<file path="src/rtl/cb_pkg.sv">
// Shared definitions for the LSP codebook search ROM: FSM states,
// Q15.16 format constants and the default codes4 table.
package cb_pkg;

    localparam int CB_N    = 32;
    localparam int CB_FRAC = 16;

    typedef enum logic [1:0] {
        IDLE,
        READ,
        SEARCH,
        DONE
    } cb_state_e;

    // codes4: 950.0 + 100.0*i in Q15.16
    localparam logic [31:0] CODES4 [16] = '{
        32'h03B6_0000, 32'h041A_0000, 32'h047E_0000, 32'h04E2_0000,
        32'h0546_0000, 32'h05AA_0000, 32'h060E_0000, 32'h0672_0000,
        32'h06D6_0000, 32'h073A_0000, 32'h079E_0000, 32'h0802_0000,
        32'h0866_0000, 32'h08CA_0000, 32'h092E_0000, 32'h0992_0000
    };

endpackage

</file>
<file path="src/rtl/cb_rom_core.sv">
// DEPTH x N codebook array with a combinational read port,
// loaded from the built-in codes4 table.
module cb_rom_core
    import cb_pkg::*;
#(
    parameter int N         = CB_N,
    parameter int DEPTH     = 16,
    parameter int AW        = 4,
    parameter     INIT_FILE = ""
) (
    input  logic [AW-1:0] addr,
    output logic [N-1:0]  data
);

    logic [N-1:0] mem [DEPTH];

    generate
        for (genvar g = 0; g < DEPTH; g++) begin : g_entry
            if (g < 16) begin : g_tab
                assign mem[g] = N'(CODES4[g]);
            end else begin : g_zero
                assign mem[g] = '0;
            end
        end
    endgenerate

    assign data = mem[addr];

endmodule

</file>
<file path="src/rtl/cb_search_rom.sv">
// Codebook store with registered single-entry read and a sequential
// nearest-entry search returning index, absolute error and value.
module cb_search_rom
    import cb_pkg::*;
#(
    parameter int N         = CB_N,
    parameter int FRAC      = CB_FRAC,
    parameter int DEPTH     = 16,
    parameter int AW        = 4,
    parameter     INIT_FILE = ""
) (
    input  logic          clk,
    input  logic          rst,
    input  logic          start_cb,
    input  logic          mode,
    input  logic [AW-1:0] addr,
    input  logic [N-1:0]  target,
    output logic [N-1:0]  dataout,
    output logic [AW-1:0] best_index,
    output logic [N-1:0]  best_error,
    output logic          busy,
    output logic          done_cb
);

    generate
        if (FRAC >= N || DEPTH < 2 || DEPTH > (1 << AW)) begin : g_bad_cfg
            $error("cb_search_rom: bad FRAC/DEPTH/AW combination");
        end
    endgenerate

    cb_state_e state, state_n;

    logic [AW-1:0] addr_q;
    logic [AW-1:0] idx;
    logic [N-1:0]  target_q;
    logic [N-1:0]  acc_err;
    logic [N-1:0]  acc_val;
    logic [AW-1:0] acc_idx;

    logic [AW-1:0] rom_addr;
    logic [N-1:0]  rom_data;
    logic [N:0]    diff;
    logic [N:0]    neg;
    logic [N-1:0]  err;
    logic          better;
    logic          last;
    logic          accept;

    cb_rom_core #(
        .N         (N),
        .DEPTH     (DEPTH),
        .AW        (AW),
        .INIT_FILE (INIT_FILE)
    ) u_rom (
        .addr (rom_addr),
        .data (rom_data)
    );

    assign accept   = (state == IDLE) && start_cb;
    assign rom_addr = (state == SEARCH) ? idx : addr_q;

    // One extra bit so the signed difference cannot overflow
    assign diff   = {target_q[N-1], target_q} - {rom_data[N-1], rom_data};
    assign neg    = -diff;
    assign err    = diff[N] ? neg[N-1:0] : diff[N-1:0];
    assign better = err < acc_err;
    assign last   = (idx == AW'(DEPTH - 1));

    always_comb begin
        state_n = state;
        unique case (state)
            IDLE:    if (start_cb) state_n = mode ? SEARCH : READ;
            READ:    state_n = DONE;
            SEARCH:  if (last) state_n = DONE;
            DONE:    state_n = IDLE;
            default: state_n = IDLE;
        endcase
    end

    always_ff @(posedge clk or posedge rst) begin
        if (rst) state <= IDLE;
        else     state <= state_n;
    end

    always_ff @(posedge clk or posedge rst) begin
        if (rst) begin
            addr_q     <= '0;
            target_q   <= '0;
            idx        <= '0;
            acc_err    <= '0;
            acc_idx    <= '0;
            acc_val    <= '0;
            dataout    <= '0;
            best_index <= '0;
            best_error <= '0;
            busy       <= 1'b0;
            done_cb    <= 1'b0;
        end else begin
            busy    <= (state_n != IDLE);
            done_cb <= (state_n == DONE);
            if (accept) begin
                addr_q   <= addr;
                target_q <= target;
                idx      <= '0;
                acc_err  <= '1;
                acc_idx  <= '0;
                acc_val  <= '0;
            end
            if (state == READ) dataout <= rom_data;
            if (state == SEARCH) begin
                if (!last) idx <= idx + 1'b1;
                if (better) begin
                    acc_err <= err;
                    acc_idx <= idx;
                    acc_val <= rom_data;
                end
                // Publish only at the end so outputs hold during a scan
                if (last) begin
                    best_error <= better ? err      : acc_err;
                    best_index <= better ? idx      : acc_idx;
                    dataout    <= better ? rom_data : acc_val;
                end
            end
        end
    end

endmodule

</file>
<file path="config.mk">
export PLATFORM = asap7
export DESIGN_NAME = cb_search_rom
export DESIGN_NICKNAME = d
export VERILOG_FILES = /design/src/rtl/cb_pkg.sv /design/src/rtl/cb_rom_core.sv /design/src/rtl/cb_search_rom.sv
export SDC_FILE = /design/constraint.sdc
export NUM_CORES = 1
export LEC_CHECK = 0
export ABC_CLOCK_PERIOD_IN_PS = 1310
export BUFFER_PORTS_ARGS = -buffer_cell BUFx3_ASAP7_75t_R
export CORE_MARGIN = 1
export CORE_UTILIZATION = 40
export CORNER = BC
export CTS_BUF_LIST = BUFx8_ASAP7_75t_R BUFx16f_ASAP7_75t_R
export CTS_CLUSTER_SIZE = 30
export DETAILED_ROUTE_END_ITERATION = 8
export PLACE_DENSITY = 0.7
export SKIP_CTS_REPAIR_TIMING = 1
export SLEW_MARGIN = 20
export SYNTH_ARGS = -nofsm -noshare
export SYNTH_HDL_FRONTEND = slang
export SYNTH_HIERARCHICAL = 1
export SYNTH_MINIMUM_KEEP_SIZE = 0
export SYNTH_SLANG_ARGS = --single-unit
</file>
<file path="constraint.sdc">
# times in ps, capacitances in fF
create_clock -name clk -period 1310 [get_ports clk]
set_clock_uncertainty 20 [all_clocks]
set_input_delay 131 -clock clk [delete_from_list [all_inputs] [get_ports clk]]
set_output_delay 131 -clock clk [all_outputs]
set_load 2 [all_outputs]
</file>
<file path="asap7_excerpts/config.mk">
# Excerpt of asap7/config.mk
# A value set with ?= is a default, which the design's own settings replace.
export DONT_USE_CELLS          = *x1p*_ASAP7* *xp*_ASAP7*
export DONT_USE_CELLS          += SDF* ICG*
export IO_PLACER_H             ?= M4
export IO_PLACER_V             ?= M5
export MIN_ROUTING_LAYER       ?= M2
export MIN_CLK_ROUTING_LAYER   ?= M4
export MAX_ROUTING_LAYER       ?= M7
</file>
<file path="asap7_excerpts/tech.lef">
# Excerpt of asap7/lef/asap7_tech_1x_201209.lef
LAYER M2
  TYPE ROUTING ;
  DIRECTION HORIZONTAL ;
  WIDTH 0.018 ;
  PITCH 0.045 0.036 ;
END M2
LAYER M3
  TYPE ROUTING ;
  DIRECTION VERTICAL ;
  PITCH 0.036 ;
  WIDTH 0.018 ;
END M3
LAYER M4
  TYPE ROUTING ;
  DIRECTION HORIZONTAL ;
  PITCH 0.048 ;
  WIDTH 0.024 ;
END M4
LAYER M5
  TYPE ROUTING ;
  DIRECTION VERTICAL ;
  PITCH 0.048 ;
  WIDTH 0.024 ;
END M5
LAYER M6
  TYPE ROUTING ;
  DIRECTION HORIZONTAL ;
  PITCH 0.064 ;
  WIDTH 0.032 ;
END M6
LAYER M7
  TYPE ROUTING ;
  DIRECTION VERTICAL ;
  PITCH 0.064 ;
  WIDTH 0.032 ;
  TYPE ROUTING ;
  DIRECTION VERTICAL ;
END M7
# Excerpt of asap7/lef/asap7sc7p5t_28_R_1x_220121a.lef
SITE asap7sc7p5t
  CLASS CORE ;
  SIZE 0.054 BY 0.270 ;
END asap7sc7p5t
</file>
<file path="asap7_excerpts/setRC.tcl">
# Excerpt of asap7/setRC.tcl
# kohm/um and fF/um, for estimates until the routed wires are extracted.
set_layer_rc -layer M2 -resistance 4.62311E-02 -capacitance 1.84542E-01
set_layer_rc -layer M3 -resistance 3.63251E-02 -capacitance 1.53955E-01
set_layer_rc -layer M4 -resistance 2.03083E-02 -capacitance 1.89434E-01
set_layer_rc -layer M5 -resistance 1.93005E-02 -capacitance 1.71593E-01
set_layer_rc -layer M6 -resistance 1.18619E-02 -capacitance 1.76146E-01
set_layer_rc -layer M7 -resistance 1.25311E-02 -capacitance 1.47030E-01
set_wire_rc -signal -resistance 3.23151E-02 -capacitance 1.73323E-01
set_wire_rc -clock -resistance 5.13971E-02 -capacitance 1.44549E-01
</file>
<file path="asap7_excerpts/cells.lib">
/* Excerpt of the cell library that the flow read, with its values unchanged. Cells: for some kinds
   of gate, the type with the most total area after synthesis of run 1. It also covers part of the
   worst setup path after synthesis of run 1. Some of that path's arcs have their delay table, with
   only the index points near the path's slews and loads. Of an arc's conditions, only those that
   set its delay on the path are kept. Further tables are examples, with their first few index
   points only. Units and nominal conditions, the same in each file, are given once. Everything else
   is left out. */
/* asap7/lib/NLDM/asap7sc7p5t_AO_RVT_FF_nldm_211120.lib.gz */
library (asap7sc7p5t_AO_RVT_FF_nldm_211120) {
  delay_model : table_lookup;
  capacitive_load_unit (1,ff);
  leakage_power_unit : "1pW";
  time_unit : "1ps";
  voltage_unit : "1V";
  input_threshold_pct_fall : 50;
  input_threshold_pct_rise : 50;
  nom_temperature : 0;
  nom_voltage : 0.77;
  output_threshold_pct_fall : 50;
  output_threshold_pct_rise : 50;
  slew_lower_threshold_pct_fall : 10;
  slew_lower_threshold_pct_rise : 10;
  slew_upper_threshold_pct_fall : 90;
  slew_upper_threshold_pct_rise : 90;
  operating_conditions (PVT_0P77V_0C) {
    process : 1;
    temperature : 0;
    voltage : 0.77;
  }
  lu_table_template (delay_template_7x7_x1) {
    variable_1 : input_net_transition;
    variable_2 : total_output_net_capacitance;
  }
  power_lut_template (power_template_7x7_x1) {
    variable_1 : input_transition_time;
    variable_2 : total_output_net_capacitance;
  }
  cell (AO21x1_ASAP7_75t_R) {
    area : 0.08748;
    leakage_power () {
      value : 82.0151;
    }
    pin (Y) {
      direction : output;
      function : "(A1 * A2) + (B)";
      max_capacitance : 46.08;
      timing () {
        related_pin : "A1";
        timing_sense : positive_unate;
        timing_type : combinational;
        cell_rise (delay_template_7x7_x1) {
          index_1 ("10, 20");
          index_2 ("0.72, 1.44, 2.88");
          values ( \
            "13.1817, 15.4555, 19.5162", \
            "14.6324, 16.9478, 21.0517" \
          );
        }
      }
      internal_power () {
        related_pin : "B";
        when : "(!A1 * !A2)";
        rise_power (power_template_7x7_x1) {
          index_1 ("5, 10");
          index_2 ("0.72, 1.44");
          values ( \
            "0.124563, 0.130423", \
            "0.118582, 0.123404" \
          );
        }
      }
    }
    pin (A1) {
      direction : input;
      capacitance : 0.620008;
      rise_capacitance : 0.620008;
      fall_capacitance : 0.611597;
    }
    pin (A2) {
      direction : input;
      capacitance : 0.634173;
      rise_capacitance : 0.634173;
      fall_capacitance : 0.634001;
    }
    pin (B) {
      direction : input;
      capacitance : 0.634463;
      rise_capacitance : 0.626818;
      fall_capacitance : 0.634463;
    }
  }
}
/* asap7/lib/NLDM/asap7sc7p5t_INVBUF_RVT_FF_nldm_220122.lib.gz */
library (asap7sc7p5t_INVBUF_RVT_FF_nldm_211120) {
  lu_table_template (delay_template_7x7_x1) {
    variable_1 : input_net_transition;
    variable_2 : total_output_net_capacitance;
  }
  cell (BUFx6f_ASAP7_75t_R) {
    area : 0.1458;
    pin (Y) {
      direction : output;
      function : "A";
      max_capacitance : 184.32;
      timing () {
        related_pin : "A";
        timing_sense : positive_unate;
        timing_type : combinational;
        cell_rise (delay_template_7x7_x1) {
          index_1 ("5, 10, 20");
          index_2 ("2.88, 5.76, 11.52, 23.04");
          values ( \
            "11.1796, 12.8783, 15.8158, 21.211", \
            "12.7552, 14.4453, 17.3573, 22.7503", \
            "15.2904, 17.0001, 19.9247, 25.3504" \
          );
        }
      }
    }
    pin (A) {
      direction : input;
      capacitance : 1.33316;
      rise_capacitance : 1.33316;
      fall_capacitance : 1.32962;
    }
  }
  cell (INVx4_ASAP7_75t_R) {
    area : 0.08748;
    pin (Y) {
      direction : output;
      function : "!A";
      max_capacitance : 184.32;
      timing () {
        related_pin : "A";
        timing_sense : negative_unate;
        timing_type : combinational;
        cell_fall (delay_template_7x7_x1) {
          index_1 ("5, 10, 20");
          index_2 ("2.88, 5.76, 11.52");
          values ( \
            "4.56909, 6.31053, 9.6692", \
            "5.67323, 7.83062, 11.2904", \
            "7.1301, 9.94438, 14.2799" \
          );
        }
      }
    }
    pin (A) {
      direction : input;
      capacitance : 2.5933;
      rise_capacitance : 2.5933;
      fall_capacitance : 2.58961;
    }
  }
}
/* asap7/lib/NLDM/asap7sc7p5t_OA_RVT_FF_nldm_211120.lib.gz */
library (asap7sc7p5t_OA_RVT_FF_nldm_211120) {
  cell (OA21x2_ASAP7_75t_R) {
    area : 0.10206;
    leakage_power () {
      value : 118.393;
    }
    pin (Y) {
      direction : output;
      function : "(A1 * B) + (A2 * B)";
      max_capacitance : 92.16;
    }
    pin (A1) {
      direction : input;
      capacitance : 0.618357;
      rise_capacitance : 0.61012;
      fall_capacitance : 0.618357;
    }
    pin (A2) {
      direction : input;
      capacitance : 0.64849;
      rise_capacitance : 0.64849;
      fall_capacitance : 0.648421;
    }
    pin (B) {
      direction : input;
      capacitance : 0.636321;
      rise_capacitance : 0.636321;
      fall_capacitance : 0.629252;
    }
  }
}
/* asap7/lib/NLDM/asap7sc7p5t_SIMPLE_RVT_FF_nldm_211120.lib.gz */
library (asap7sc7p5t_SIMPLE_RVT_FF_nldm_250407) {
  lu_table_template (delay_template_7x7) {
    variable_1 : input_net_transition;
    variable_2 : total_output_net_capacitance;
  }
  cell (MAJx2_ASAP7_75t_R) {
    area : 0.13122;
    pin (Y) {
      direction : output;
      function : "(A * B) + (A * C) + (B * C)";
      max_capacitance : 92.16;
      timing () {
        related_pin : "C";
        timing_sense : positive_unate;
        timing_type : combinational;
        when : "(!A * B)";
        cell_fall (delay_template_7x7) {
          index_1 ("5, 10");
          index_2 ("1.44, 2.88");
          values ( \
            "19.4787, 22.0238", \
            "20.8327, 23.3755" \
          );
        }
      }
    }
    pin (A) {
      direction : input;
      capacitance : 0.660089;
      rise_capacitance : 0.660089;
      fall_capacitance : 0.659783;
    }
    pin (B) {
      direction : input;
      capacitance : 1.2507;
      rise_capacitance : 1.23965;
      fall_capacitance : 1.2507;
    }
    pin (C) {
      direction : input;
      capacitance : 1.07706;
      rise_capacitance : 1.07451;
      fall_capacitance : 1.07706;
    }
  }
  cell (NAND2x1_ASAP7_75t_R) {
    area : 0.08748;
    pin (Y) {
      direction : output;
      function : "(!A) + (!B)";
      max_capacitance : 46.08;
      timing () {
        related_pin : "B";
        timing_sense : negative_unate;
        timing_type : combinational;
        cell_rise (delay_template_7x7) {
          index_1 ("20, 40");
          index_2 ("0.72, 1.44");
          values ( \
            "10.0462, 12.84", \
            "13.3297, 16.99" \
          );
        }
      }
    }
    pin (A) {
      direction : input;
      capacitance : 1.07898;
      rise_capacitance : 1.07898;
      fall_capacitance : 1.04531;
    }
    pin (B) {
      direction : input;
      capacitance : 1.08055;
      rise_capacitance : 1.07894;
      fall_capacitance : 1.08055;
    }
  }
  cell (OR3x2_ASAP7_75t_R) {
    area : 0.10206;
    pin (Y) {
      direction : output;
      function : "(A) + (B) + (C)";
      max_capacitance : 92.16;
      timing () {
        related_pin : "A";
        timing_sense : positive_unate;
        timing_type : combinational;
        cell_fall (delay_template_7x7) {
          index_1 ("5, 10");
          index_2 ("1.44, 2.88");
          values ( \
            "22.7368, 25.6574", \
            "23.9562, 26.8677" \
          );
        }
      }
    }
    pin (A) {
      direction : input;
      capacitance : 0.654571;
      rise_capacitance : 0.654571;
      fall_capacitance : 0.653536;
    }
    pin (B) {
      direction : input;
      capacitance : 0.613134;
      rise_capacitance : 0.601292;
      fall_capacitance : 0.613134;
    }
    pin (C) {
      direction : input;
      capacitance : 0.643408;
      rise_capacitance : 0.630368;
      fall_capacitance : 0.643408;
    }
  }
}
/* asap7/lib/NLDM/asap7sc7p5t_SEQ_RVT_FF_nldm_220123.lib */
library (asap7sc7p5t_SEQ_RVT_FF_nldm_220123) {
  lu_table_template (delay_template_7x7) {
    variable_1 : input_net_transition;
    variable_2 : total_output_net_capacitance;
  }
  power_lut_template (passive_power_template_7x1) {
    variable_1 : input_transition_time;
  }
  cell (DFFASRHQNx1_ASAP7_75t_R) {
    area : 0.37908;
    leakage_power () {
      value : 190.671;
    }
    pin (QN) {
      direction : output;
      function : "IQN";
      max_capacitance : 46.08;
      timing () {
        related_pin : "CLK";
        timing_sense : non_unate;
        timing_type : rising_edge;
        cell_fall (delay_template_7x7) {
          index_1 ("5, 10");
          index_2 ("2.88, 5.76, 11.52");
          values ( \
            "46.7566, 56.3899, 71.9257", \
            "48.2945, 57.9249, 73.4601" \
          );
        }
      }
    }
    pin (CLK) {
      direction : input;
      capacitance : 0.503152;
      rise_capacitance : 0.503152;
      fall_capacitance : 0.502958;
      internal_power () {
        when : "(!D * !RESETN * !SETN * !QN)";
        rise_power (passive_power_template_7x1) {
          index_1 ("5, 10, 20");
          values ( \
            "0.3345, 0.32966, 0.324972" \
          );
        }
      }
    }
    pin (D) {
      direction : input;
      capacitance : 0.623429;
      rise_capacitance : 0.623429;
      fall_capacitance : 0.620511;
    }
    pin (RESETN) {
      direction : input;
      capacitance : 0.802909;
      rise_capacitance : 0.802909;
      fall_capacitance : 0.800303;
    }
    pin (SETN) {
      direction : input;
      capacitance : 1.16446;
      rise_capacitance : 1.16211;
      fall_capacitance : 1.16446;
    }
    ff (IQN,IQNN) {
      clear : "!SETN";
      clocked_on : "CLK";
      next_state : "!D";
      preset : "!RESETN";
    }
  }
}
</file>
---- Word level (Yosys, flattened, before mapping) ----
Memory sizes are Yosys's and may differ from the RTL's.
Index checks and enable logic that the tools add are counted.
cells by class
  div/mod/pow operators ................... 0
  muxes and demuxes ....................... 26
  $lt $le $gt $ge ......................... 2
  bitwise logic cells ..................... 1
  shift operators ......................... 0
  $mul .................................... 0
  add/sub/neg operators ................... 3
  equal/unequal tests ..................... 5
  reductions and logical operators ........ 4
operators with widths
  kind                                                                   count
  32-bit two-way mux                                                     14
  32-bit by 32-bit subtractor with 33-bit output                         1
  32-bit < comparator                                                    1
  4-bit two-way mux                                                      8
  32-bit negator                                                         1
  2-bit one-hot mux with 4 select lines                                  1
  2-bit equality test, second input constant                             3
  2-bit two-way mux                                                      3
  5-bit greater-or-equal comparator, second input constant               1
  4-bit inverter with 5-bit output                                       1
  4-bit by 1-bit adder with 4-bit output, second input constant          1
  4-bit equality test, second input constant                             1
  2-bit by 1-bit equality test with 1-bit output, second input constant  1
  2-bit logical NOT                                                      1
  2-bit AND reduction                                                    1
  2-bit nonzero test                                                     1
  1-bit logical AND                                                      1
word-level totals
  word-level logic and storage cells ...... 54
  bits in latches ......................... 0
  memory bits (read-only) ................. 512
  output and inout bits ................... 70
  memories kept ........................... 1
  RAM bits ................................ 0
  bits in registers ....................... 180
memory list
  memory           words  width  read ports  clocked after Yosys merged registers in  write ports  RTL line           RTL
  (no name shown)  16     32     1           0                                        0            cb_rom_core.sv:27  assign data = mem[addr];

---- Depth between registers and ports, before layout ----
Gate-level depths: netlist of run 1.
  depth in word-level cells ............... 13
  mapped depth ............................ 40

---- By module ----
The synthesis of run 1 kept the hierarchy.
modules (own cells, without submodules)
  module         cells an instance  instances  sequential area each (µm²)  area each (µm²)
  cb_search_rom  1514               1          68.234                      205.811
  cb_rom_core    57                 1          0.000                       5.395

---- Worst setup path after synthesis of run 1 ----
OpenSTA, ideal clock, no wires.
  kind .................................... reg-to-reg
  start ................................... register state[1]
  end ..................................... register acc_err[26]
  clock period less this slack ............ 797.7 ps
  cell stages (with the launch flop) ...... 40
  buffers on the path ..................... 7
  arrival ................................. 763.1 ps
  slack ................................... 512.3 ps
  path through ............................ DFFASRHQNx1 INVx1 NAND2x1 BUFx2 NAND2x1 OA21x2 BUFx6f INVx4 OA211x2 OR3x2 BUFx2 XOR2x2 OA211x2 AO211x2 AND5x1 NOR2x1 AND3x1 MAJx2 [... 4 more ...] OA21x2 XOR2x2 MAJx2 MAJx2 MAJx2 MAJx2 MAJx2 AO21x1 AO21x1 AO211x2 AO32x1 AOI22x1 AO21x1 BUFx6f BUFx6f BUFx4f AO21x1 OA21x2
between the ends
  longest elaborated chain between the ends .. 12
  elaborated cells between the ends (all ways) .. 15
  those cells by class .................... add/sub: 2; order compare: 1; eq/ne: 1; mux: 7; bitwise: 1; reduce/logical: 2; memory: 1
RTL lines
  what                                                        RTL line              RTL
  start: declaration                                          cb_search_rom.sv:31   cb_state_e state, state_n;
  start signal: assignment                                    cb_search_rom.sv:82   else state <= state_n;
  2-bit equality test (*)                                     cb_search_rom.sv:60   assign rom_addr = (state == SEARCH) ? idx : addr_q;
  4-bit two-way mux (*)                                       cb_search_rom.sv:60
  named net rom_addr[2]                                       cb_search_rom.sv:40   logic [AW-1:0] rom_addr;
  4-bit inverter with 5-bit output (not written as such) (*)  cb_rom_core.sv:27
  memory read 16 x 32 bit (*)                                 -
  32-bit two-way mux (not written as such) (*) (2 in series)  cb_rom_core.sv:27
  named net rom_data[23]                                      cb_search_rom.sv:41   logic [N-1:0] rom_data;
  32-bit by 32-bit subtractor with 33-bit output (*)          cb_search_rom.sv:63   assign diff = {target_q[N-1], target_q} - {rom_data[N-1], rom_data};
  32-bit negator                                              cb_search_rom.sv:64   assign neg = -diff;
  32-bit two-way mux (*)                                      cb_search_rom.sv:65   assign err = diff[N] ? neg[N-1:0] : diff[N-1:0];
  32-bit < comparator                                         cb_search_rom.sv:66   assign better = err < acc_err;
  32-bit two-way mux (*)                                      cb_search_rom.sv:112  if (better) begin
  32-bit two-way mux (*)                                      cb_search_rom.sv:110  if (state == SEARCH) begin
  end signal: assignment                                      cb_search_rom.sv:113  acc_err <= err;
  end: declaration                                            cb_search_rom.sv:36   logic [N-1:0] acc_err;
Mark *: on every way through the listed nets, which the timed path passes. The rest lies on a longest branch. The select of a mux whose other input is x is not followed.
A chain may end at the register's enable or synchronous reset.

---- Worst setup path in the final report of run 1 ----
  start ................................... register state[1]
  end ..................................... register dataout[23]
between the ends
  longest elaborated chain between the ends .. 13
  elaborated cells between the ends (all ways) .. 15
  those cells by class .................... add/sub: 2; order compare: 1; eq/ne: 2; mux: 8; bitwise: 1; memory: 1
RTL lines
  what                                                        RTL line              RTL
  2-bit equality test (*)                                     cb_search_rom.sv:60
  4-bit two-way mux (*)                                       cb_search_rom.sv:60
  named net rom_addr[1]                                       cb_search_rom.sv:40
  4-bit inverter with 5-bit output (not written as such) (*)  cb_rom_core.sv:27
  memory read 16 x 32 bit (*)                                 -
  32-bit two-way mux (not written as such) (*) (2 in series)  cb_rom_core.sv:27
  named net rom_data[24]                                      cb_search_rom.sv:41
  32-bit by 32-bit subtractor with 33-bit output (*)          cb_search_rom.sv:63
  32-bit negator                                              cb_search_rom.sv:64
  32-bit two-way mux (*)                                      cb_search_rom.sv:65
  32-bit < comparator (*)                                     cb_search_rom.sv:66
  32-bit two-way mux (*)                                      cb_search_rom.sv:121  dataout <= better ? rom_data : acc_val;
  32-bit two-way mux (*)                                      cb_search_rom.sv:118  if (last) begin
  32-bit two-way mux (*)                                      cb_search_rom.sv:110
  end signal: assignment                                      cb_search_rom.sv:109  if (state == READ) dataout <= rom_data;
  end signal: assignment                                      cb_search_rom.sv:121
  end: declaration                                            cb_search_rom.sv:18   output logic [N-1:0] dataout,
Marks and branches as above.

---- Cells and area after synthesis of run 1, for the excerpt's cell types ----
instances and area
  cell type         count  total area (µm²)
  DFFASRHQNx1       180    68.234
  AO21x1            142    12.422
  OA21x2            110    11.227
  NAND2x1           107    9.360
  MAJx2             33     4.330
  BUFx6f            19     2.770
  OR3x2             2      0.204
  INVx4             1      0.087
  other types (45)  977    102.570
  total             1571   211.206

---- Cell delays on the worst setup path before layout of run 1 ----
OpenSTA, ideal clock, no wires.
launch
  kind .................................... reg-to-reg
  launch clock arrival .................... 0.0 ps
arc by arc
  cell type          timing arc  edges         slew at the input (ps)  fanout  output load (fF)  cell delay (ps)
  DFFASRHQNx1        CLK to QN   rise to fall  0.0                     6       4.62              51.0
  INVx1              A to Y      fall to rise  35.1                    4       2.91              20.2
  NAND2x1            A to Y      rise to fall  25.4                    3       1.77              10.9
  BUFx2              A to Y      fall to fall  14.5                    10      9.35              26.8
  NAND2x1            B to Y      fall to rise  26.0                    1       0.64              10.7
  OA21x2             B to Y      rise to rise  12.9                    1       1.33              17.5
  BUFx6f             A to Y      rise to rise  8.9                     9       8.22              15.3
  INVx4              A to Y      rise to fall  11.6                    6       4.26              7.0
  OA211x2            C to Y      fall to fall  8.3                     1       0.65              26.5
  OR3x2              A to Y      fall to fall  9.3                     1       0.58              22.0
  BUFx2              A to Y      fall to fall  7.8                     7       6.16              20.8
  XOR2x2             B to Y      fall to rise  18.2                    6       4.43              32.9
  [... 16 more ...]  -           -             -                       -       -                 -
  MAJx2              C to Y      fall to fall  8.3                     1       0.63              18.9
  AO21x1             B to Y      fall to fall  7.2                     1       0.61              15.1
  AO21x1             A1 to Y     fall to fall  7.3                     1       1.00              15.8
  AO211x2            A1 to Y     fall to fall  8.5                     1       0.56              16.1
  AO32x1             A1 to Y     fall to fall  5.5                     1       1.25              20.9
  AOI22x1            B2 to Y     fall to rise  11.2                    1       0.62              9.9
  AO21x1             A1 to Y     rise to rise  12.2                    1       1.33              15.4
  BUFx6f             A to Y      rise to rise  11.3                    9       9.31              16.6
  BUFx6f             A to Y      rise to rise  12.7                    10      11.69             18.1
  BUFx4f             A to Y      rise to rise  15.2                    10      6.34              17.9
  AO21x1             A2 to Y     rise to rise  12.8                    1       0.64              14.1
  OA21x2             B to Y      rise to rise  7.6                     1       0.62              15.3
at the end point
  arrival ................................. 763.1 ps
  required time ........................... 1275.3 ps
  slack ................................... 512.3 ps

==> results.sh, run 1 <==
export IMPL_cts_buffers_inserted=17
export IMPL_die_w_um=25.0
export IMPL_routed_wl_mm=4.72
export IMPL_critPathMaxStageDelay_ps=82
export IMPL_cts_htree_levels=4
export IMPL_antenna_left=0
export IMPL_synth_top_flop_cell="DFFASRHQNx1"
export IMPL_finalHoldViolCount=0
export IMPL_wl_m4_um=482
export IMPL_route_m3_wl_mm=2.30
export IMPL_top_layer="M5"
export IMPL_num_vias=15394
export IMPL_fmax_mhz=936
export IMPL_maxSlewHeadroom=0.251
export IMPL_worstSetupPathType="reg2reg"
export IMPL_synthTopCellsByArea="DFFASRHQNx1 (32%), AO21x1 (5.9%), OA21x2 (5.3%)"
export IMPL_die_area_sq_um=624
export IMPL_outcome="finished, final reports clean"
export IMPL_path_depth=29
export IMPL_place_gp_congestion=0.601
export IMPL_ys_ff_latch=180
export IMPL_grt_max_degree=74
export IMPL_max_cap_violations=0
export IMPL_mappedNetlistArea_sq_um=211
export IMPL_netlist_area_leader_share=0.323
export IMPL_firstDrtPassIters=4
export IMPL_setup_viol=0
export IMPL_vias_per_cell=7.83
export IMPL_n_antenna_cell=0
export IMPL_grt_pass1_wl_mm=7.30
export IMPL_ys_async_sr_fraction=1.00
export IMPL_fin_crit_sh=0.815
export IMPL_r2r_start="state[1]$_DFF_PP0_"
export IMPL_crit_path_end="dataout[23]$_DFF_PP0_"
export IMPL_die_y_um=25.0
export IMPL_r2r_end="dataout[23]$_DFF_PP0_"
export IMPL_finalNetCount=1827
export IMPL_ys_types=53
export IMPL_wl_m2_mm=1.84
export IMPL_drc_errors=0
export IMPL_grt_use_total=0.0921
export IMPL_tns_ps=0
export IMPL_rows=84
export IMPL_grt_pass1_vias=13770
export IMPL_cts_tree="done"
export IMPL_slowest_stage="NOR2x2"
export IMPL_hold_ws_ps=18.9
export IMPL_fin_crit_ps=1068
export IMPL_insertion_delay_ps=66
export IMPL_worst_pin_slew_ps=240
export IMPL_crit_arrival_ps=1095
export IMPL_seq_area_frac_synth=0.323
export IMPL_critPathLaunchType="flop"
export IMPL_critPathLaunch="state[1]$_DFF_PP0_"
export IMPL_end_kind="flop"
export IMPL_clock_path_buffers=2
export IMPL_critPathRequiredTime_ps=1337
export IMPL_gr_total_overflow=0
export IMPL_start_util=0.406
export IMPL_io_pin_count=110
export IMPL_cts_clk_slew_worst_paths_ps=13
export IMPL_synth_top_area_cell="DFFASRHQNx1"
export IMPL_crit_top_cell="INVx1"
export IMPL_avgSynthCellArea_sq_um=0.134
export IMPL_cts_sinks=180
export IMPL_port_buffers=109
export IMPL_design_core_area_sq_um=521
export IMPL_clock_root_buffer="BUFx8"
export IMPL_drv_slew=0
export IMPL_place_hpwl_mm=3.49
export IMPL_drive_above_1_share=0.348
export IMPL_r2r_cells=29
export IMPL_grt_setup_unrepaired="no"
export IMPL_r2r_setup_slack_ps=242
export IMPL_worstHoldPathCells=1
export IMPL_ys_warn_count=33
export IMPL_worstHoldPathType="reg2reg"
export IMPL_crit_buf_inv=5
export IMPL_wl_per_cell_um=2.40
export IMPL_cpLargestDelayFamily="compound AO/OA/AOI/OAI gates"
export IMPL_drt_iter0_drc=324
export IMPL_cp_max_fo=60
export IMPL_area_delta_synth_final_pct=10.7
export IMPL_syn_inst=1571
==> how the worst min path moves through the flow <==
stage,from,to
final,best_error[31]$_DFFE_PP0P_,best_error[31]$_DFFE_PP0P_
after global routing,best_error[1]$_DFFE_PP0P_,best_error[1]$_DFFE_PP0P_
after CTS,best_error[2]$_DFFE_PP0P_,best_error[2]$_DFFE_PP0P_
after detailed placement,best_error[2]$_DFFE_PP0P_,best_error[2]$_DFFE_PP0P_
after global placement,best_error[31]$_DFFE_PP0P_,best_error[31]$_DFFE_PP0P_
after floorplan,best_error[31]$_DFFE_PP0P_,best_error[31]$_DFFE_PP0P_
==> cell families after synthesis <==
family / after synthesis / synth area share
adders and majority gates: 35 / 0.0224
xor gates and xnor gates: 106 / 0.0807
buffers and inverters: 282 / 0.0838
AOI/OAI and AO/OA: 471 / 0.272
other: 3 / 0.000621
DFF: 180 / 0.323
and+or+nand+nor: 494 / 0.217
==> final cells by class <==
| type | count | area (sq um) |
|---|---|---|
| Fill cell | 2563 | 287 |
| Multi-Input combinational cell | 1106 | 125 |
| Sequential cell | 180 | 68.2 |
| Timing Repair Buffer | 118 | 10.4 |
| Tie cell | 202 | 8.84 |
| Inverter | 160 | 7.19 |
| Clock buffer | 17 | 5.31 |
| Tap cell | 168 | 4.90 |
| Clock inverter | 15 | 3.59 |
==> flip-flops by register name (all words and copies together) (netlist names), 4 cells and up <==
signal and cells:
acc_err 32, best_index 4, target_q 32, best_error 32
idx 4, acc_val 32, addr_q 4, dataout 32
acc_idx 4
==> per-stage QoR <==
stage           util  setup WS (ps)  std cells  area, sq um
6_report       0.449            242       1966          234
4_1_cts        0.449            288       1966          234
5_1_grt        0.449            221       1966          234
2_1_floorplan      -            512       1770          220
3_3_place_gp   0.432            308       1934          225
3_5_place_dp   0.432            289       1934          225
==> layout by cell type (no fill, tap or decap), types with 10 or more instances in the layout <==
cell and instances:
TIEHIx1 181, DFFASRHQNx1 180, INVx1 156, AO21x1 141
BUFx3 116, OA21x2 110, NAND2x1 106, NOR2x1 96
AND3x1 71, XNOR2x2 58, AND2x2 51, OR2x2 45
XOR2x2 45, OR3x1 40, AO222x2 34, MAJx2 33
OA22x2 31, AOI21x1 27, AND4x1 27, OAI21x1 22
OA211x2 21, TIELOx1 21, OR4x1 18, BUFx16f 16
AOI211x1 15, AO211x2 15, NAND3x1 10, OA31x2 10
==> cell usage after synthesis (10+ instances only) <==
master and number:
XNOR2x2 58, BUFx6f 19, MAJx2 33, OR3x1 40
NOR2x1 96, OA31x2 10, OAI21x1 22, OR4x1 18
OA21x2 110, BUFx2 95, NAND2x1 107, AO211x2 15
DFFASRHQNx1 180, INVx1 157, AO21x1 142, OA22x2 31
OR2x2 45, AND3x1 72, NAND3x1 10, AO222x2 34
XOR2x2 45, AND2x2 51, AOI21x1 27, AOI211x1 15
OA211x2 21, AND4x1 27
==> metal layers <==
layer,track usage,vias up
M2,0.224,8681
M1,-,5686
M5,0.0202,0
M6,0,0
M7,0,-
M4,0.0270,114
M3,0.179,913
Power of run 1 is left out: the tool's default activity adds up to more than one toggle a clock period on the data nets, which glitch-free logic cannot reach.
==> run 2: changes to the inputs <==
ABC_CLOCK_PERIOD_IN_PS = 960   (was 1310)
PLACE_DENSITY = 0.72   (was 0.7)
clock period = 960 ps   (was 1310 ps; I/O delays follow)
==> results.sh, run 2 (synthesized netlist as in run 1, its figures left out) <==
export IMPL_critPathLaunchType="flop"
export IMPL_grt_max_degree=111
export IMPL_fin_crit_ps=922
export IMPL_outcome="finished, final reports clean"
export IMPL_start_util=0.406
export IMPL_grt_setup_unrepaired="no"
export IMPL_cts_buffers_inserted=17
export IMPL_die_area_sq_um=624
export IMPL_wl_per_cell_um=2.39
export IMPL_grt_use_total=0.0921
export IMPL_critPathMaxStageDelay_ps=59
export IMPL_slowest_stage="NAND2x2"
export IMPL_port_buffers=109
export IMPL_setup_viol=0
export IMPL_final_cell_mix="TIEHIx1 (181), DFFASRHQNx1 (180), INVx1 (158)"
export IMPL_clock_root_buffer="BUFx8"
export IMPL_worst_pin_slew_ps=251
export IMPL_num_vias=15524
export IMPL_rows=84
export IMPL_fin_crit_sh=0.961
export IMPL_cts_clk_slew_worst_paths_ps=12
export IMPL_worstHoldPathType="reg2reg"
export IMPL_drv_slew=0
export IMPL_area_delta_synth_final_pct=10.6
export IMPL_die_w_um=25.0
export IMPL_gr_total_overflow=0
export IMPL_crit_arrival_ps=950
export IMPL_vias_per_cell=7.87
export IMPL_insertion_delay_ps=67
export IMPL_tns_ps=0
export IMPL_max_cap_violations=0
export IMPL_cts_tree="done"
export IMPL_firstDrtPassIters=4
export IMPL_cp_max_fo=26
export IMPL_place_gp_congestion=0.598
export IMPL_place_hpwl_mm=3.48
export IMPL_n_antenna_cell=0
export IMPL_critPathRequiredTime_ps=988
export IMPL_drc_errors=0
export IMPL_layout_commonest_cell="TIEHIx1"
export IMPL_drt_iter0_drc=404
export IMPL_io_pin_count=110
export IMPL_cts_sinks=180
export IMPL_die_y_um=25.0
export IMPL_worstSetupPathType="reg2reg"
export IMPL_finalHoldViolCount=0
export IMPL_grt_pass1_wl_mm=7.32
export IMPL_finalNetCount=1834
export IMPL_antenna_left=0
export IMPL_maxSlewHeadroom=0.215
export IMPL_end_kind="flop"
export IMPL_r2r_setup_slack_ps=38
export IMPL_clock_path_buffers=2
export IMPL_design_core_area_sq_um=521
export IMPL_grt_pass1_vias=13862
export IMPL_fmax_mhz=1080
export IMPL_routed_wl_mm=4.72
export IMPL_cts_htree_levels=4
export IMPL_crit_top_cell="MAJx2"
export IMPL_drive_above_1_share=0.350
[run 2: changes by cell type in the layout (fill, tap and decap cells not counted), sizes merged]
cell	previous run	this run
CKINVDC	9	4
BUF	135	142
INV	166	171
[run 2: cell type report]
class / count / area [sq um]
Fill cell: 2511 / 287
Multi-Input combinational cell: 1106 / 125
Sequential cell: 180 / 68.2
Timing Repair Buffer: 125 / 11.6
Tie cell: 202 / 8.84
Inverter: 160 / 7.19
Clock buffer: 17 / 5.31
Tap cell: 168 / 4.90
Clock inverter: 15 / 2.26
[run 2: final timing paths]
path                                                start                    endpoint  cells past startpoint
worst max-delay path                   state[1]$_DFF_PP0_       acc_err[19]$_DFF_PP0_                     33
min in group asynchronous                             rst        acc_val[5]$_DFF_PP0_                      2
worst min register to register  best_error[2]$_DFFE_PP0P_   best_error[2]$_DFFE_PP0P_                      1
worst max register to register         state[1]$_DFF_PP0_       acc_err[19]$_DFF_PP0_                     33
max in group asynchronous                             rst  best_error[20]$_DFFE_PP0P_                      4
worst min-delay path            best_error[2]$_DFFE_PP0P_   best_error[2]$_DFFE_PP0P_                      1
[run 2: layer usage]
metal | up-vias | GRT usage | wire length (um)
M4 | 107 | 0.0257 | 486
M6 | 0 | 0 | 0
M2 | 8728 | 0.219 | 1810
M5 | 0 | 0.0179 | 83
M3 | 989 | 0.186 | 2350
M7 | - | 0 | 0
M1 | 5700 | - | -
[run 2: stage by stage]
stage / worst slack, ps / cell area, sq um / hold WS (ps) / instances / util
finish: 37.5 / 234 / 19.4 / 1973 / 0.449
global route: 14.8 / 234 / 16.0 / 1973 / 0.449
CTS: 46.3 / 233 / 15.0 / 1970 / 0.447
detailed placement: 51.5 / 225 / 18.8 / 1938 / 0.433
global placement: 62.3 / 225 / 19.2 / 1938 / 0.433
floorplan: 162 / 220 / 16.9 / 1770 / -
[run 2: worst max-delay path, delay by kind of cell, from the launching register on]
family	cells	cell delay, ps
and+or+nand+nor	9	274
AOI/OAI and AO/OA	12	256
adders and majority gates	8	164
buffers and inverters	3	63
DFF	1	59
xor gates and xnor gates	1	39
Power of run 2 is left out for the same reason.
==> run 3: changes to the inputs <==
BUFFER_PORTS_ARGS = unset   (was -buffer_cell BUFx3_ASAP7_75t_R)
DONT_BUFFER_PORTS = 1   (was unset)
PLACE_DENSITY = 0.7   (was 0.72)
==> results.sh, run 3 (synthesized netlist as in run 1, its figures left out) <==
export IMPL_cts_sinks=180
export IMPL_fin_crit_ps=909
export IMPL_port_buffers=0
export IMPL_cp_max_fo=92
export IMPL_r2r_setup_slack_ps=51
export IMPL_antenna_left=0
export IMPL_r2r_cells=29
export IMPL_layout_commonest_cell="TIEHIx1"
export IMPL_wl_per_cell_um=2.55
export IMPL_fin_crit_sh=0.947
export IMPL_insertion_delay_ps=65
export IMPL_drt_iter0_drc=296
export IMPL_setup_viol=0
export IMPL_start_util=0.406
export IMPL_rows=84
export IMPL_firstDrtPassIters=4
export IMPL_critPathLaunchType="flop"
export IMPL_die_y_um=25.0
export IMPL_critPathRequiredTime_ps=988
export IMPL_vias_per_cell=8.09
export IMPL_finalNetCount=1721
export IMPL_crit_arrival_ps=937
export IMPL_outcome="finished, final reports clean"
export IMPL_fmax_mhz=1100
export IMPL_n_antenna_cell=0
export IMPL_maxSlewHeadroom=0.252
export IMPL_crit_path_end="best_error[1]$_DFFE_PP0P_"
export IMPL_worstHoldPathType="in2reg"
export IMPL_clock_root_buffer="BUFx8"
export IMPL_critPathLaunch="state[1]$_DFF_PP0_"
export IMPL_io_pin_count=110
export IMPL_end_kind="flop"
export IMPL_cts_clk_slew_worst_paths_ps=14
export IMPL_tns_ps=0
export IMPL_place_hpwl_mm=3.48
export IMPL_die_area_sq_um=624
export IMPL_routed_wl_mm=4.74
export IMPL_clock_path_buffers=2
export IMPL_die_w_um=25.0
export IMPL_drc_errors=0
export IMPL_gr_total_overflow=0
export IMPL_grt_setup_unrepaired="no"
export IMPL_critPathMaxStageDelay_ps=60
export IMPL_r2r_end="best_error[1]$_DFFE_PP0P_"
export IMPL_worstSetupPathType="reg2reg"
export IMPL_max_cap_violations=0
export IMPL_final_cell_mix="TIEHIx1 (181), DFFASRHQNx1 (180), INVx1 (156)"
export IMPL_design_core_area_sq_um=521
export IMPL_area_delta_synth_final_pct=6.41
export IMPL_grt_pass1_vias=13255
export IMPL_finalHoldViolCount=0
export IMPL_drive_above_1_share=0.307
export IMPL_cts_htree_levels=4
export IMPL_cts_tree="done"
export IMPL_grt_max_degree=102
export IMPL_worst_pin_slew_ps=239
export IMPL_slowest_stage="DFFASRHQNx1"
export IMPL_drv_slew=0
export IMPL_grt_use_total=0.0921
export IMPL_cts_buffers_inserted=17
export IMPL_place_gp_congestion=0.594
export IMPL_r2r_start="state[1]$_DFF_PP0_"
export IMPL_num_vias=15039
export IMPL_grt_pass1_wl_mm=7.23
run 3: how the worst min path moves through the flow:
stage / from / end / slack (ps) / depth (start not counted)
4_1_cts: mode / state[0]$_DFF_PP0_ / -1 / 1
3_3_place_gp: best_error[31]$_DFFE_PP0P_ / best_error[31]$_DFFE_PP0P_ / 18 / 1
5_1_grt: target[17] / target_q[17]$_DFFE_PP0P_ / 8 / 2
3_5_place_dp: best_error[2]$_DFFE_PP0P_ / best_error[2]$_DFFE_PP0P_ / 19 / 1
6_report: target[17] / target_q[17]$_DFFE_PP0P_ / 12 / 2
2_1_floorplan: best_error[31]$_DFFE_PP0P_ / best_error[31]$_DFFE_PP0P_ / 17 / 1
run 3: metrics by stage:
stage	cell area, sq um	hold WS (ps)	std cells	utilization	worst slack, ps
after CTS	224	-1.13	1858	0.431	61.8
after floorplan	220	16.9	1770	-	162
after global routing	225	8.15	1860	0.432	30.6
after detailed placement	215	19.0	1826	0.414	71.1
after global placement	215	18.5	1826	0.414	81.2
final	225	11.6	1860	0.432	50.7
run 3: cell type report:
class,count,area [sq um]
Tie cell,202,8.84
Clock buffer,17,5.31
Tap cell,168,4.90
Clock inverter,15,3.60
Timing Repair Buffer,12,1.44
Multi-Input combinational cell,1106,125
Fill cell,2501,296
Sequential cell,180,68.2
Inverter,160,7.19
run 3: layer usage:
layer,wire length [um],up-vias,global-route usage
M3,2320,951,0.182
M1,-,5471,-
M6,0,0,0
M2,1770,8507,0.216
M5,98,0,0.0198
M7,0,-,0
M4,541,110,0.0323
run 3: worst max-delay path, delay by kind of cell (launching register included):
family / cells / cell delay, ps
fa+ha+maj: 3 / 80
xor+xnor: 2 / 73
simple gates: 9 / 235
compound gates: 10 / 238
buf+inv: 5 / 143
flops: 1 / 60
Power of run 3 is left out for the same reason.
